<file path="config.mk">
export PLATFORM = asap7
export DESIGN_NAME = dac_channel_tx
export DESIGN_NICKNAME = d
export VERILOG_FILES = /design/src/rtl/dac_pkg.sv /design/src/rtl/dac_channel_tx_fifo.sv /design/src/rtl/dac_channel_tx.sv
export SDC_FILE = /design/constraint.sdc
export NUM_CORES = 1
export LEC_CHECK = 0
export BUFFER_PORTS_ARGS = -buffer_cell BUFx4_ASAP7_75t_R
export CAP_MARGIN = 30
export CORE_UTILIZATION = 25
export CORNER = TC
export DETAILED_ROUTE_END_ITERATION = 6
export PLACE_DENSITY = 0.5
export SYNTH_ARGS = -nofsm -noshare
export SYNTH_HDL_FRONTEND = slang
export SYNTH_SLANG_ARGS = --single-unit
</file>
<file path="constraint.sdc">
# times in ps, capacitances in fF
create_clock -name dac_clk_i -period 370 [get_ports dac_clk_i]
set_input_delay 74 -clock dac_clk_i [delete_from_list [all_inputs] [get_ports dac_clk_i]]
set_output_delay 74 -clock dac_clk_i [all_outputs]
set_load 0.5 [all_outputs]
</file>
<file path="src/rtl/dac_pkg.sv">
`default_nettype none
// ============================================================================
// Module   : dac_pkg
// Brief    : Shared widths, idle code and FSM encodings for the DAC TX channel
// Revision : 1.0 - initial release
// ============================================================================
package dac_pkg;
    localparam int DAC_W = 12;
    localparam logic [DAC_W-1:0] DEF_IDLE_CODE = 12'h800;

    typedef enum logic [1:0] {
        ST_IDLE     = 2'd0,
        ST_PRIME    = 2'd1,
        ST_RUN      = 2'd2,
        ST_UNDERRUN = 2'd3
    } dac_state_e;
endpackage
`default_nettype wire

</file>
<file path="src/rtl/dac_channel_tx_fifo.sv">
`default_nettype none
// ============================================================================
// Module   : sync_fifo
// Brief    : Single-clock show-ahead FIFO with registered count and flush
// Revision : 1.0 - initial release
// ============================================================================
module sync_fifo #(
    parameter int DEPTH = 16,
    parameter int WIDTH = 24
) (
    input  logic                     clk,
    input  logic                     rst,
    input  logic                     i_flush,
    input  logic                     i_push,
    input  logic                     i_pop,
    input  logic [WIDTH-1:0]         i_wdata,
    output logic [WIDTH-1:0]         o_rdata,
    output logic [$clog2(DEPTH):0]   o_count
);
    localparam int AW = $clog2(DEPTH);
    localparam int CW = AW + 1;

    logic [WIDTH-1:0] r_mem [DEPTH];
    logic [AW-1:0]    r_wptr;
    logic [AW-1:0]    r_rptr;
    logic [CW-1:0]    r_count;

    // Flush wins over a push in the same cycle, so that word is dropped.
    always_ff @(posedge clk) begin
        if (rst || i_flush) begin
            r_wptr  <= '0;
            r_rptr  <= '0;
            r_count <= '0;
        end else begin
            if (i_push) r_wptr <= r_wptr + AW'(1);
            if (i_pop)  r_rptr <= r_rptr + AW'(1);
            case ({i_push, i_pop})
                2'b10:   r_count <= r_count + CW'(1);
                2'b01:   r_count <= r_count - CW'(1);
                default: r_count <= r_count;
            endcase
        end
    end

    always_ff @(posedge clk) begin
        if (i_push && !i_flush) r_mem[r_wptr] <= i_wdata;
    end

    assign o_rdata = r_mem[r_rptr];
    assign o_count = r_count;
endmodule
`default_nettype wire

</file>
<file path="src/rtl/dac_channel_tx.sv">
`default_nettype none
// ============================================================================
// Module   : dac_channel_tx
// Brief    : Primed FIFO streaming 24-bit words onto a 12-bit DDR LVDS DAC bus
// Revision : 1.0 - initial release
// ============================================================================
module dac_channel_tx
    import dac_pkg::*;
#(
    parameter int               FIFO_DEPTH  = 16,
    parameter int               PRIME_LEVEL = 8,
    parameter logic [DAC_W-1:0] IDLE_CODE   = DEF_IDLE_CODE
) (
    input  logic                 dac_clk_i,
    input  logic                 rst_i,
    input  logic                 en_i,
    input  logic [2*DAC_W-1:0]   s_data_i,
    input  logic                 s_valid_i,
    output logic                 s_ready_o,
    output logic [DAC_W-1:0]     data_p_o,
    output logic [DAC_W-1:0]     data_n_o,
    output logic                 dci_p_o,
    output logic                 dci_n_o,
    output logic                 underrun_o,
    output logic [15:0]          underrun_cnt_o,
    output logic [1:0]           state_o
);
    localparam int                 CW        = $clog2(FIFO_DEPTH) + 1;
    localparam logic [CW-1:0]      DEPTH_C   = CW'(FIFO_DEPTH);
    localparam logic [CW-1:0]      PRIME_C   = CW'(PRIME_LEVEL);
    localparam logic [2*DAC_W-1:0] IDLE_WORD = {IDLE_CODE, IDLE_CODE};

    dac_state_e          r_state;
    dac_state_e          w_state_nxt;
    logic [CW-1:0]       w_count;
    logic [2*DAC_W-1:0]  w_fifo_rdata;
    logic [2*DAC_W-1:0]  r_out_q;
    logic                w_empty;
    logic                w_flush;
    logic                w_push;
    logic                w_pop;
    logic                w_underrun_entry;
    logic                r_underrun;
    logic [15:0]         r_underrun_cnt;
    logic                r_dci_d1;
    logic                r_dci_d2;
    logic                w_dci_q;

    assign w_empty   = (w_count == '0);
    assign s_ready_o = (r_state != ST_IDLE) && (w_count < DEPTH_C);
    assign w_push    = s_valid_i && s_ready_o;
    assign w_pop     = en_i && (r_state == ST_RUN) && !w_empty;
    assign w_flush   = !en_i || (r_state == ST_IDLE);

    sync_fifo #(
        .DEPTH (FIFO_DEPTH),
        .WIDTH (2*DAC_W)
    ) u_fifo (
        .clk     (dac_clk_i),
        .rst     (rst_i),
        .i_flush (w_flush),
        .i_push  (w_push),
        .i_pop   (w_pop),
        .i_wdata (s_data_i),
        .o_rdata (w_fifo_rdata),
        .o_count (w_count)
    );

    always_comb begin
        w_state_nxt      = r_state;
        w_underrun_entry = 1'b0;
        if (!en_i) begin
            w_state_nxt = ST_IDLE;
        end else begin
            case (r_state)
                ST_IDLE:               w_state_nxt = ST_PRIME;
                ST_PRIME, ST_UNDERRUN: if (w_count >= PRIME_C) w_state_nxt = ST_RUN;
                ST_RUN: begin
                    if (w_empty) begin
                        w_state_nxt      = ST_UNDERRUN;
                        w_underrun_entry = 1'b1;
                    end
                end
                default:               w_state_nxt = ST_IDLE;
            endcase
        end
    end

    always_ff @(posedge dac_clk_i) begin
        if (rst_i) begin
            r_state        <= ST_IDLE;
            r_out_q        <= IDLE_WORD;
            r_underrun     <= 1'b0;
            r_underrun_cnt <= 16'd0;
        end else begin
            r_state    <= w_state_nxt;
            r_out_q    <= w_pop ? w_fifo_rdata : IDLE_WORD;
            r_underrun <= w_underrun_entry;
            if (w_underrun_entry && (r_underrun_cnt != 16'hFFFF))
                r_underrun_cnt <= r_underrun_cnt + 16'd1;
        end
    end

    // Same-edge DDR register: both halves captured on the rising edge,
    // rise half presented while the clock is high, fall half while low.
    genvar gi;
    generate
        for (gi = 0; gi < DAC_W; gi++) begin : g_data_oddr
            logic r_d1;
            logic r_d2;
            logic w_q;
            always_ff @(posedge dac_clk_i) begin
                if (rst_i) begin
                    r_d1 <= IDLE_CODE[gi];
                    r_d2 <= IDLE_CODE[gi];
                end else begin
                    r_d1 <= r_out_q[DAC_W+gi];
                    r_d2 <= r_out_q[gi];
                end
            end
            assign w_q         = dac_clk_i ? r_d1 : r_d2;
            assign data_p_o[gi] = w_q;
            assign data_n_o[gi] = ~w_q;
        end
    endgenerate

    always_ff @(posedge dac_clk_i) begin
        if (rst_i) begin
            r_dci_d1 <= 1'b0;
            r_dci_d2 <= 1'b0;
        end else begin
            r_dci_d1 <= 1'b1;
            r_dci_d2 <= 1'b0;
        end
    end

    assign w_dci_q        = dac_clk_i ? r_dci_d1 : r_dci_d2;
    assign dci_p_o        = w_dci_q;
    assign dci_n_o        = ~w_dci_q;
    assign underrun_o     = r_underrun;
    assign underrun_cnt_o = r_underrun_cnt;
    assign state_o        = r_state;
endmodule
`default_nettype wire

</file>
; After elaboration in Yosys (flattened, before gate mapping)
; Memory sizes are Yosys's and may differ from the RTL's. A register that Yosys moved wholly into a read port is not among the register bits.
; Index checks and enable logic that the tools add are counted.
[totals]
ff_bits = 57
mem_bits_rw = 384
in_bits = 28
out_inout_bits = 46
wordCells = 104
n_memories = 1
[classes]
add_sub_neg = 5
n_lt_le_gt_ge = 2
eq_ne = 8
n_mux = 23
bitwise = 15
n_reduce_logical = 19
[mem_list]
columns = name, words, width, rd, rd_clocked_by_memory_dff, write_ports, line
row1 = u_fifo.r_mem, 16, 24, 1, 1, 1, dac_channel_tx_fifo.sv:23  ; logic [WIDTH-1:0] r_mem [DEPTH];
[op_table]
columns = cell, count
row1 = $mux 1, 19
row2 = $add 16x1->16 const B, 1
row3 = $ne 16x16->1 const B, 1
row4 = $not 1->1, 15
row5 = $pmux 5 s2, 1
row6 = $add 4x1->4 const B, 2
row7 = $eq 2x2->1 const B, 3
row8 = $logic_and 1x1->1, 6
row9 = $pmux 2 s3, 1
row10 = $reduce_or 2->1, 3
row11 = $add 5x1->5 const B, 1
row12 = $ge 5x4->1 const B, 1
row13 = $logic_not 5->1, 1
row14 = $lt 5x5->1 const B, 1
row15 = $sub 5x1->5 const B, 1
row16 = $eq 2x1->1 const B, 2
row17 = $mux 2, 2
row18 = $ne 2x2->1 const B, 2
row19 = $reduce_bool 2->1, 2
row20 = $logic_not 1->1, 3
row21 = $logic_not 2->1, 1
row22 = $logic_or 1x1->1, 2
row23 = $reduce_and 2->1, 1

; Longest topological paths before layout
; Gate-level depths: netlist of run 1.
[logic_depth]
ltp_word = 6
depth_mapped = 12
ltp_nobuf = 11

; Cells and area by module
; From an unflattened synthesis of run 1, not the netlist that was laid out.
[unflattened]
cells_unflattened = 2403
hier_area_um2 = 309.854
[by_module_without_submodules]
columns = module, instances, cells_each, area_each_um2, seq_area_each_um2
row1 = sync_fifo, 1, 2129, 272.092, 116.932
row2 = dac_channel_tx, 1, 274, 37.762, 19.829

==> metrics.log, run 1 <==
INFO  metric syn_to_final_growth = 9.44%
INFO  metric grt_pass1_vias = 18,400
INFO  metric rsz0062_at_grt = true
INFO  metric finish.utilization = between 20 and 30%
INFO  metric num_antenna_cells = 0
INFO  metric drt-wirelength-per-cell = 2.78 um
INFO  metric violations = setup timing
INFO  metric fillers = slightly above 5,000
INFO  metric core-area = approximately 1200 um2
INFO  metric synth_fp_nets = 2,355
INFO  metric post-dp-hpwl = approximately 4300 um
INFO  metric worstMarginPinSlew = between 150 and 200 ps
INFO  metric cpPeakStageDelay = 25 ps
INFO  metric critical_path.top_delay_family = buffers and inverters
INFO  metric min_path_type = primary input to flop
INFO  metric yosys.cell_types.count = 30
INFO  metric seq_area = approximately 140 um2
INFO  metric overall_routing_resource_usage = 6.54%
INFO  metric power.static_leakage = 0.330 uW
INFO  metric nNetsFinal = 2,383
INFO  metric io_buffers = 73
INFO  metric initial_utilization = 25.2%
INFO  metric grt_overflow = 0
INFO  metric crit_path_frequent_cell = BUFx12f
INFO  metric worstSetupPathType = clock port to output port
INFO  metric gp_congestion = 0.537
INFO  metric floorplan.die.height = 36.6 um
INFO  metric worst_rel_slew_slack = 48.0%
INFO  metric insertion_delay = 115 ps
INFO  metric vias_cell = 7.52
INFO  metric setup_tns = -517 ps
INFO  metric gate_count_post_synth = about 2,300
INFO  metric multi_input_comb_area = 140 um2
INFO  metric grt_pass1_wl = ~11,000 um
INFO  metric top_level_ports = 74
INFO  metric drt_pass1_iterations = 4
INFO  metric setup_viol_count_final = 25
INFO  metric netlist_area = 299 um2
INFO  metric initialDrtViolationCount = 435
INFO  metric max-vdd-ir-drop = 4.04 mV
INFO  metric hold_violation_count_in_the_final_report = 0
INFO  metric grt_max_degree = 83
INFO  metric placementRows = 127
INFO  metric overall_power = 3470 uW
INFO  metric final_max_slew_viol_count = 0
INFO  metric cp_cell_sequence = BUFx12f, BUFx12f, BUFx16f, AND2x4, AO21x1, INVx1, BUFx4f
INFO  metric synth_seq_area_share = 45.3%
INFO  metric dr_total_vias = slightly above 20,000
INFO  metric die-width = between 30 and 40 um
INFO  metric post_route_drc_violation_count = 0
INFO  metric postLayoutSetupSlackWorst = -26.2 ps
INFO  metric clock_slew_at_reported_path_ffs = ~17 ps
INFO  metric critical_path_peak_fanout = 3
INFO  metric fin_skew = 44.7 ps
INFO  metric cp_data_arrival_time = 322 ps
INFO  metric outcome = finished, violations left
INFO  metric routed_wl = approximately 7500 um
INFO  metric timing.critical_path.slowest_stage_cell = AO21x1
INFO  metric cp_data_required_time = 296 ps
INFO  metric count_of_synthesis_stage_warnings_from_yosys = 1
INFO  metric fp.dieArea = ~1300 um2
INFO  metric max_cap_violations = 0
INFO  metric power_density = 10,600 nW/um2
INFO  metric fin_worst_hold_slack = 10.6 ps
INFO  metric synthesis.area_per_instance = roughly 0.13 um2
INFO  metric start_kind = clock port
INFO  metric buffer_and_inverter_count_on_the_worst_path = 5
INFO  metric crit_path_end_kind = output port
INFO  metric cts_tree = built
INFO  metric drive_gt1_share = 27.4%
INFO  metric antenna_violating_nets_post_route = 0
INFO  metric synth_seq_cells = 465
==> flip-flops by register name (all words and copies together) (netlist names) <==
| signal | cells |
|---|---|
| u_fifo.r_wptr | 4 |
| state_o | 2 |
| g_data_oddr.r_d2 | 12 |
| r_dci_d1 | 1 |
| g_data_oddr.r_d1 | 12 |
| underrun_cnt_o | 16 |
| u_fifo.o_count | 5 |
| r_out_q | 24 |
| underrun_o | 1 |
| u_fifo.r_rptr | 4 |
| u_fifo.r_mem | 384 |
==> kinds of logic after synthesis <==
family | share of synthesized area (%)
buffers and inverters | 8.35
xor gates and xnor gates | 0.590
and+or+nand+nor | 23.1
DFF | 45.3
AOI/OAI and AO/OA | 22.5
adders and majority gates | 0.136
==> synth_stat cells <==
cell type	n	area [um2]
AND3x1	36	3.15
OR3x1	13	1.14
OAI21x1	4	0.467
AOI21x1	7	0.816
NAND3x1	3	0.481
BUFx4f	2	0.233
AO21x1	313	27.4
AO33x2	13	1.90
AND2x2	51	4.46
INVx1	210	9.19
BUFx6f	7	1.02
NAND2x1	324	28.3
NOR3x1	5	0.802
BUFx3	16	1.40
OA33x2	31	4.52
AND5x1	8	0.933
AND4x1	8	0.816
AOI22x1	4	0.583
NOR2x1	304	26.6
BUFx2	180	13.1
OR5x1	8	0.933
OA22x2	1	0.146
AOI211x1	2	0.350
FAx1	2	0.408
OA21x2	124	12.7
OA211x2	158	18.4
OR4x1	12	1.22
XNOR2x2	11	1.76
DFFHQNx1	465	136
OR2x2	3	0.262
==> path summary, 6_finish.rpt <==
kind	from	to	slack (ps)	cells after the start
hold / removal	s_data_i[7]	u_fifo.r_mem[10][7]	11	2
hold reg to reg	r_out_q[23]	g_data_oddr[11].r_d1	33	1
setup / recovery	dac_clk_i	data_p_o[2]	-26	7
setup reg to reg	u_fifo.o_count[0]	u_fifo.o_count[3]	-14	11
==> worst reg2reg max path, stage by stage, from the launching register on <==
cell and delay, ps:
DFFHQNx1 58, AND5x2 46, NOR3x1 17, AND2x4 26, FAx1 29, INVx1 27, FAx1 35, INVx1 14
OR4x1 33, OA22x2 27, XNOR2x2 29, AND2x2 19
==> layout by cell type (no fill, tap or decap), drive strengths merged, types with 11 or more instances in the layout <==
master,n
DFFHQN,465
NAND2,324
AO21,313
NOR2,304
BUF,233
INV,225
OA211,158
OA21,124
AND2,51
AND3,36
OA33,31
OR3,13
AO33,13
OR4,12
XNOR2,11
==> per-stage QoR <==
step	std cells	setup slack, ps	cell area, um2
2_1_floorplan	2325	-14.3	299
3_3_place_gp	2580	-18.3	309
3_5_place_dp	2580	-18.4	309
4_1_cts	2681	-37.3	327
5_1_grt	2686	-32.9	327
6_report	2686	-26.2	327
==> layer usage <==
| metal | global-route usage, % | vias to the layer above | routed length [um] |
|---|---|---|---|
| M7 | 0 | - | 0 |
| M6 | 0 | 0 | 0 |
| M5 | 1.77 | 0 | 273 |
| M4 | 2.56 | 203 | 668 |
| M3 | 11.9 | 924 | 3260 |
| M2 | 15.9 | 11300 | 3260 |
| M1 | - | 7724 | - |
==> area by class of cell <==
cell class	count	share of cell area, %
inverters	196	2.63
clock buffers	94	5.34
clock inverters	29	0.588
flip-flops and latches	465	41.4
multi-input cells	1445	42.6
well taps	318	2.83
repair buffers	139	4.53
==> timing repair <==
item / CTS / global route
cloned: 9 / 0
setup endpoints to repair: 27 / 30
resized for setup: 61 / 12
setup buffers: 13 / 5
hold buffers: 19 / 0
hold endpoints to repair: 205 / 0
pin swaps: 1 / 5
==> report_power, final <==
| part | internal (uW) | switching, uW |
|---|---|---|
| clock network | 1020 | 769 |
| registers | 1520 | 20.3 |
| logic | 84.5 | 63.4 |
No activity file was read; power rests on OpenSTA's default activity.
==> inputs of run 2 (changes only) <==
--- a/config.mk
+++ b/config.mk
@@ -9,6 +9,7 @@
 export CAP_MARGIN = 30
 export CORE_UTILIZATION = 25
 export CORNER = TC
+export CTS_BUF_LIST = BUFx2_ASAP7_75t_R
 export DETAILED_ROUTE_END_ITERATION = 6
 export PLACE_DENSITY = 0.5
 export SYNTH_ARGS = -nofsm -noshare
==> metrics.log, run 2 (synthesized netlist as in run 1, its figures left out) <==
INFO  metric fillers = 5,139 (was 5,053)
INFO  metric commonest_cells_after_routing_fill_and_taps_aside = DFFHQNx1, NAND2x1, AO21x1 (unchanged)
INFO  metric wl_m3 = 3210 um (was 3260 um)
INFO  metric route.m4.wl = 673 um (was 668 um)
INFO  metric placementRows = 127 (unchanged)
INFO  metric start_kind = clock port (unchanged)
INFO  metric floorplan.die.height = 36.6 um (unchanged)
INFO  metric io_buffers = 73 (unchanged)
INFO  metric vias_cell = 7.35 (was 7.52)
INFO  metric rsz0062_at_grt = true (unchanged)
INFO  metric worst_rel_slew_slack = 31.8% (was 48.0%)
INFO  metric min_path_type = primary input to flop (unchanged)
INFO  metric fp.dieArea = 1340 um2 (unchanged)
INFO  metric regToRegSetupSlack = -21 ps (was -14 ps)
INFO  metric detail_route.wirelength.m2 = 3260 um (unchanged)
INFO  metric drive_gt1_share = 30.6% (was 27.4%)
INFO  metric setup_viol_count_final = 28 (was 25)
INFO  metric crit_path_end_kind = output port (unchanged)
INFO  metric power.static_leakage = 0.330 uW (about the same)
INFO  metric cp_cell_sequence = BUFx12f, BUFx6f, BUFx3, INVx4, AO21x1, BUFx3, INVx2, BUFx6f (was BUFx12f, BUFx12f, BUFx16f, AND2x4, AO21x1, INVx1, BUFx4f)
INFO  metric power_density = 10,300 nW/um2 (was 10,600 nW/um2)
INFO  metric postLayoutSetupSlackWorst = -36.8 ps (was -26.2 ps)
INFO  metric clock_slew_at_reported_path_ffs = 27 ps (was 17 ps)
INFO  metric max_flop_register = u_fifo.r_mem (unchanged)
INFO  metric cpPeakStageDelay = 26 ps (was 25 ps)
INFO  metric finish.utilization = 27.8% (was 27.6%)
INFO  metric cp_data_required_time = 296 ps (about the same)
INFO  metric grt_pass1_wl = 11,000 um (was 10,900 um)
INFO  metric largest_register_ffs = 384 (unchanged)
INFO  metric post_route_drc_violation_count = 0 (unchanged)
INFO  metric num_antenna_cells = 0 (unchanged)
INFO  metric cp_data_arrival_time = 333 ps (was 322 ps)
INFO  metric final_max_slew_viol_count = 0 (unchanged)
INFO  metric final_common_cell = DFFHQNx1 (unchanged)
INFO  metric critical_path_peak_fanout = 7 (was 3)
INFO  metric worstSetupPathType = clock port to output port (unchanged)
INFO  metric nNetsFinal = 2,450 (was 2,383)
INFO  metric gp_congestion = 0.537 (unchanged)
INFO  metric syn_to_final_growth = 10.2% (was 9.44%)
INFO  metric routed_wl = 7520 um (was 7470 um)
INFO  metric antenna_violating_nets_post_route = 0 (unchanged)
INFO  metric grt_max_degree = 83 (unchanged)
INFO  metric initial_utilization = 25.2% (unchanged)
INFO  metric drt_pass1_iterations = 4 (unchanged)
INFO  metric core-area = 1190 um2 (unchanged)
INFO  metric drt-wirelength-per-cell = 2.69 um (was 2.78 um)
INFO  metric outcome = finished, violations left (unchanged)
INFO  metric top_level_ports = 74 (unchanged)
INFO  metric max-vdd-ir-drop = 3.28 mV (was 4.04 mV)
INFO  metric post-dp-hpwl = 4330 um (unchanged)
INFO  metric die-width = 36.6 um (unchanged)
INFO  metric grt_pass1_vias = 19,100 (was 18,400)
INFO  metric dr_total_vias = 20,600 (was 20,200)
INFO  metric initialDrtViolationCount = 467 (was 435)
INFO  metric overall_routing_resource_usage = 6.77% (was 6.54%)
INFO  metric cts_tree = built (unchanged)
INFO  metric violations = setup timing (unchanged)
INFO  metric max_cap_violations = 0 (unchanged)
INFO  metric hold_violation_count_in_the_final_report = 0 (unchanged)
INFO  metric fin_skew = 57.7 ps (was 44.7 ps)
INFO  metric grt_overflow = 0 (unchanged)
INFO  metric worstMarginPinSlew = 218 ps (was 166 ps)
INFO  metric timing.critical_path.slowest_stage_cell = BUFx3 (was AO21x1)
INFO  metric insertion_delay = 118 ps (was 115 ps)
INFO  metric fin_worst_hold_slack = 12.0 ps (was 10.6 ps)
-- run 2: changes by cell type in the layout (fill, tap and decap cells not counted), moves of 15 or more --
cell	change
BUFx4f	-18
BUFx8	-15
INVx2	+27
BUFx6f	+32
BUFx16f	-27
BUFx3	+24
BUFx2	+91
-- run 2: power by group --
part           switching, uW  internal [uW]
sequential              20.3           1510
clock                    830            902
combinational           63.1           83.9
total                    913           2500
-- run 2: final timing paths --
| kind | startpoint | to | cells after the start |
|---|---|---|---|
| worst max register to register | u_fifo.o_count[0] | u_fifo.o_count[3] | 11 |
| worst min register to register | r_out_q[1] | g_data_oddr[1].r_d2 | 1 |
| worst max-delay path | dac_clk_i | data_p_o[6] | 8 |
| worst min-delay path | s_data_i[15] | u_fifo.r_mem[0][15] | 3 |
-- run 2: what timing repair did --
action	in CTS	in global routing
pin swaps	6	2
endpoints found under the hold margin	199	0
resized for setup	170	15
setup buffers	14	3
hold buffers	14	0
endpoints found under the setup margin	53	37
cloned	0	0
-- run 2: metal layers --
metal	track usage (%)	share of wire (%)
M2	15.9	43
M3	11.7	43
M4	3.04	8.9
M5	2.72	4.3
M6	0.349	0.53
M7	0.0576	0.053
-- run 2: layout make-up --
class	count	area, um2	area share (%)
Tap cell	318	9.27	2.81
Timing Repair Buffer	135	14.7	4.45
Multi-Input combinational cell	1445	140	42.4
Clock inverter	59	3.43	1.04
Clock buffer	183	18.4	5.58
Sequential cell	465	136	41.2
Inverter	196	8.60	2.61
-- run 2: worst max-delay path: cells and delay by family --
kind | cells | cell delay, ps
AOI/OAI and AO/OA | 1 | 23
buffers and inverters | 7 | 117
-- run 2: stage by stage --
step           setup WS [ps]  area (um2)  instances  power, uW  setup TNS, ps
2_1_floorplan          -14.3         299       2325       1870          -14.3
3_3_place_gp           -18.3         309       2580       1970          -18.3
3_5_place_dp           -18.4         309       2580       1970          -18.4
4_1_cts                -49.4         329       2798       3420          -1104
5_1_grt                -45.8         330       2801       3540          -1006
6_report               -36.8         330       2801       3410           -782
==> inputs of run 3 (changes only) <==
--- a/config.mk
+++ b/config.mk
@@ -5,6 +5,8 @@
 export SDC_FILE = /design/constraint.sdc
 export NUM_CORES = 1
 export LEC_CHECK = 0
+export ABC_AREA = 1
+export ABC_CLOCK_PERIOD_IN_PS = 370
 export BUFFER_PORTS_ARGS = -buffer_cell BUFx4_ASAP7_75t_R
 export CAP_MARGIN = 30
 export CORE_UTILIZATION = 25
==> metrics.log, run 3 <==
INFO  metric io_buffers = 73 (unchanged)
INFO  metric post-synth-top-area-fraction = 42.7% (was 45.3%)
INFO  metric grt_max_degree = 63
INFO  metric synth.top_cells.by_area = DFFHQNx1, AO21x1, NOR2x1 (was DFFHQNx1, NAND2x1, AO21x1)
INFO  metric post-dp-hpwl = 4980 um (was 4330 um)
INFO  metric synth_most_common_cell = AO21x1 (was DFFHQNx1)
INFO  metric gp_congestion = 0.541 (was 0.537)
INFO  metric most_numerous_cell_types_in_the_synthesized_netlist = AO21x1, DFFHQNx1, NOR2x1 (was DFFHQNx1, NAND2x1, AO21x1)
INFO  metric yosys.cell_types.count = 33 (was 30)
INFO  metric initial_utilization = 25.2% (about the same)
INFO  metric synthesis.area_per_instance = 0.127 um2 (was 0.129 um2)
INFO  metric post_synthesis_async_set_or_reset_flop_share = 0% (unchanged)
INFO  metric placementRows = 131 (was 127)
INFO  metric overall_routing_resource_usage = 224%
INFO  metric floorplan.die.height = 37.6 um (was 36.6 um)
INFO  metric netlist_area = 318 um2 (was 299 um2)
INFO  metric synth_largest_area_cell = DFFHQNx1 (unchanged)
INFO  metric top_level_ports = 74 (unchanged)
INFO  metric die-width = 37.6 um (was 36.6 um)
INFO  metric grt_overflow = 459,000
INFO  metric outcome = stopped before the end (was finished, violations left)
INFO  metric synth_fp_nets = 2,527 (was 2,355)
INFO  metric synth_seq_cells = 465 (unchanged)
INFO  metric dominantRegCellSynth = DFFHQNx1 (unchanged)
INFO  metric synth_seq_area_share = 42.7% (was 45.3%)
INFO  metric count_of_synthesis_stage_warnings_from_yosys = 1 (unchanged)
INFO  metric outcome.stop_stage = global routing (5_1_grt)
INFO  metric tool.error = [ERROR GRT-0232] Routing congestion too high. Check the congestion heatmap in the GUI.
INFO  metric gate_count_post_synth = 2,497 (was 2,325)
==> run 3: cell count changes after synthesis, moves of 96 or more <==
cell,before,now
OR3x1,13,110
NAND2x1,324,170
OA211x2,158,4
OA21x2,124,28
AO21x1,313,662
OAI21x1,4,203
==> run 3: through the flow <==
step	instance area (um2)	hold slack [ps]	util (%)	worst slack, ps	instances
global placement	327	46.1	26.0	-4.76	2756
floorplan	318	45.7	-	3.50	2497
detailed placement	327	46.3	26.0	-4.76	2756
CTS	350	0.0765	27.8	-65.5	3015
==> run 3: cells by family after synthesis <==
| kind of cell | count (synthesis) | synth area share, % |
|---|---|---|
| AOI/OAI and AO/OA | 976 | 30.0 |
| DFF | 465 | 42.7 |
| and+or+nand+nor | 691 | 19.4 |
| xor gates and xnor gates | 5 | 0.252 |
| adders and majority gates | 2 | 0.129 |
| buffers and inverters | 358 | 7.50 |
==> run 3: layer usage <==
layer  global-route usage (%)  GRT overflow
M5                       1280        459000
M2                       17.5             0
M3                       12.9             0
M4                       2.16             0
M7                     0.0350             0
M6                    0.00433             0
==> run 3: timing repair <==
action | 4_1_cts
setup buffers | 23
setup endpoints to repair | 39
pin swaps | 11
gates resized for setup | 165
hold buffers | 35
hold endpoints to repair | 144
==> inputs of run 4 (changes only) <==
--- a/config.mk
+++ b/config.mk
@@ -6,14 +6,13 @@
 export NUM_CORES = 1
 export LEC_CHECK = 0
 export ABC_AREA = 1
-export ABC_CLOCK_PERIOD_IN_PS = 370
+export ABC_CLOCK_PERIOD_IN_PS = 480
 export BUFFER_PORTS_ARGS = -buffer_cell BUFx4_ASAP7_75t_R
 export CAP_MARGIN = 30
-export CORE_UTILIZATION = 25
+export CORE_UTILIZATION = 20
 export CORNER = TC
-export CTS_BUF_LIST = BUFx2_ASAP7_75t_R
 export DETAILED_ROUTE_END_ITERATION = 6
-export PLACE_DENSITY = 0.5
+export PLACE_DENSITY_LB_ADDON = 0.15
 export SYNTH_ARGS = -nofsm -noshare
 export SYNTH_HDL_FRONTEND = slang
 export SYNTH_SLANG_ARGS = --single-unit
==> constraint.sdc (replaced) <==
# times in ps, capacitances in fF
create_clock -name dac_clk_i -period 480 [get_ports dac_clk_i]
set_input_delay 96 -clock dac_clk_i [delete_from_list [all_inputs] [get_ports dac_clk_i]]
set_output_delay 96 -clock dac_clk_i [all_outputs]
set_load 0.5 [all_outputs]
==> metrics.log, run 4 <==
INFO  metric top_level_ports = 74 (unchanged)
INFO  metric clock_slew_at_reported_path_ffs = around 33 ps
INFO  metric synthesis.area_per_instance = 0.127 um2 (unchanged)
INFO  metric start_kind = clock port
INFO  metric max-vdd-ir-drop = 3.37 mV
INFO  metric cp_data_required_time = 384 ps
INFO  metric gate_count_post_synth = 2,497 (unchanged)
INFO  metric placementRows = 147 (was 131)
INFO  metric postLayoutSetupSlackWorst = -3.50 ps
INFO  metric synth_largest_area_cell = DFFHQNx1 (unchanged)
INFO  metric core-area = 1580 um2
INFO  metric insertion_delay = 125 ps
INFO  metric synth_seq_area_share = 42.7% (unchanged)
INFO  metric power.static_leakage = 0.349 uW
INFO  metric yosys.cell_types.count = 33 (unchanged)
INFO  metric nNetsFinal = 2,529
INFO  metric cp_cell_sequence = BUFx12f, BUFx16f, BUFx16f, INVx3, OR2x2, OA21x2, INVx2, BUFx6f
INFO  metric post_synthesis_async_set_or_reset_flop_share = 0% (unchanged)
INFO  metric fp.dieArea = 1750 um2
INFO  metric synth.top_cells.by_area = DFFHQNx1, AO21x1, NOR2x1 (unchanged)
INFO  metric max_cap_violations = 0
INFO  metric antenna_violating_nets_post_route = 0
INFO  metric count_of_synthesis_stage_warnings_from_yosys = 1 (unchanged)
INFO  metric grt_pass1_vias = 20,600
INFO  metric fin_worst_hold_slack = approximately 6.2 ps
INFO  metric hold_violation_count_in_the_final_report = 0
INFO  metric die-width = 41.8 um (was 37.6 um)
INFO  metric critical_path_peak_fanout = 7
INFO  metric cp_data_arrival_time = roughly 390 ps
INFO  metric power_density = 7340 nW/um2
INFO  metric netlist_area = 318 um2 (unchanged)
INFO  metric dr_total_vias = 22,100
INFO  metric outcome = finished, violations left (was stopped before the end)
INFO  metric synth_most_common_cell = AO21x1 (unchanged)
INFO  metric routed_wl = approximately 10000 um
INFO  metric drt_pass1_iterations = 4
INFO  metric overall_routing_resource_usage = 6.51%
INFO  metric max_flop_register = u_fifo.r_mem
INFO  metric cpPeakStageDelay = 25 ps
INFO  metric num_antenna_cells = 0
INFO  metric synth_seq_cells = 465 (unchanged)
INFO  metric dominantRegCellSynth = DFFHQNx1 (unchanged)
INFO  metric gp_congestion = 0.543 (was 0.541)
INFO  metric timing.critical_path.slowest_stage_cell = OA21x2
INFO  metric floorplan.die.height = 41.8 um (was 37.6 um)
INFO  metric min_path_type = flop to flop
INFO  metric initialDrtViolationCount = 380
INFO  metric violations = setup timing
INFO  metric vias_cell = 7.64
INFO  metric synth_fp_nets = 2,527 (unchanged)
INFO  metric cts_tree = built
INFO  metric crit_path_frequent_cell = BUFx16f
INFO  metric worst_rel_slew_slack = 14.6%
INFO  metric post-synth-top-area-fraction = 42.7% (unchanged)
INFO  metric post_synth_fa_ha_maj_area_fraction = 0.129% (unchanged)
INFO  metric post-dp-hpwl = 5930 um (was 4980 um)
INFO  metric fin_skew = around 83 ps
INFO  metric main_combinational_cell_family_by_area_after_synthesis = compound AO/OA/AOI/OAI gates (unchanged)
INFO  metric worstSetupPathType = clock port to output port
INFO  metric most_numerous_cell_types_in_the_synthesized_netlist = AO21x1, DFFHQNx1, NOR2x1 (unchanged)
INFO  metric syn_to_final_growth = 8.74%
INFO  metric synthXorXnorAreaFrac = 0.252% (unchanged)
INFO  metric commonest_cells_after_routing_fill_and_taps_aside = AO21x1, DFFHQNx1, NOR2x1
INFO  metric post_route_drc_violation_count = 0
INFO  metric initial_utilization = 20.1% (was 25.2%)
INFO  metric final_common_cell = AO21x1
INFO  metric drt-wirelength-per-cell = approximately 3.4 um
INFO  metric io_buffers = 73 (unchanged)
INFO  metric overall_power = 2540 uW
INFO  metric grt_pass1_wl = 13,600 um
INFO  metric rsz0062_at_grt = true
INFO  metric worstMarginPinSlew = approximately 270 ps
INFO  metric post_synth_and_or_nand_nor_area_fraction = 19.4% (unchanged)
INFO  metric grt_overflow = 0
INFO  metric grt_max_degree = 83
INFO  metric largest_register_ffs = 384
INFO  metric final_max_slew_viol_count = 0
INFO  metric compound_gate_portion_of_the_synthesized_area = 30.0% (unchanged)
INFO  metric crit_path_end_kind = output port
INFO  metric setup_viol_count_final = 11
INFO  metric drive_gt1_share = between 10% and 20%
-- run 4: cell counts after synthesis --
No cell type changed its count.
-- run 4: worst paths after layout --
check,start,to,slack [ps],cells after the start
worst max-delay path,dac_clk_i,data_p_o[6],-4,8
worst max register to register,u_fifo.r_rptr[1],r_out_q[3],47,7
worst min register to register,r_out_q[12],g_data_oddr[0].r_d1,6,2
worst min-delay path,r_out_q[12],g_data_oddr[0].r_d1,6,2
-- run 4: power breakdown --
group | internal [uW] | switching, uW | total (uW)
Clock | 682 | 551 | 1230
Sequential | 1170 | 9.00 | 1180
Combinational | 58.5 | 65.1 | 124
-- run 4: kinds of logic after synthesis --
kind of cell | after synthesis
AND/OR/NAND/NOR | 691
flip-flops | 465
AO/OA/AOI/OAI | 976
adder cells (fa/ha/maj) | 2
XOR/XNOR | 5
buffers and inverters | 358
-- run 4: routing by layer --
metal | up-vias | track usage, % | routed length (um)
M1 | 8304 | - | -
M2 | 12700 | 16.0 | 4380
M3 | 911 | 12.9 | 4620
M4 | 150 | 1.50 | 569
M5 | 0 | 1.18 | 189
M6 | 0 | 0 | 0
M7 | - | 0 | 0
-- run 4: timing repair --
item                       4_1_cts  5_1_grt
pin swaps                        9        7
setup buffers                   15        0
setup endpoints to repair       26       21
hold endpoints to repair        47        0
gates cloned                     6        0
hold buffers                    10        0
resized for setup               89        6
-- run 4: critical path, delay by kind of cell --
kind / cells / cell delay (ps)
compound gates: 1 / 25
buf+inv: 6 / 96
simple gates: 1 / 17
-- run 4: through the flow --
stage               TNS [ps]  area [um2]  setup slack, ps  instances  util (%)
floorplan                  0         318             32.4       2497         -
global placement           0         326             28.3       2788      20.6
detailed placement         0         326             28.3       2788      20.6
CTS                     -319         345            -19.6       2891      21.8
global route            -197         345            -15.1       2891      21.9
finish                 -26.1         345            -3.50       2891      21.9
-- run 4: cell type report --
type                       count  area [um2]
clock inverter                42        3.31
tap                          368        10.7
fill                        6508        1230
inverter                     122        5.57
sequential                   465         136
clock buffer                  91        18.3
multi-input combinational   1674         159
timing repair buffer         129        13.2
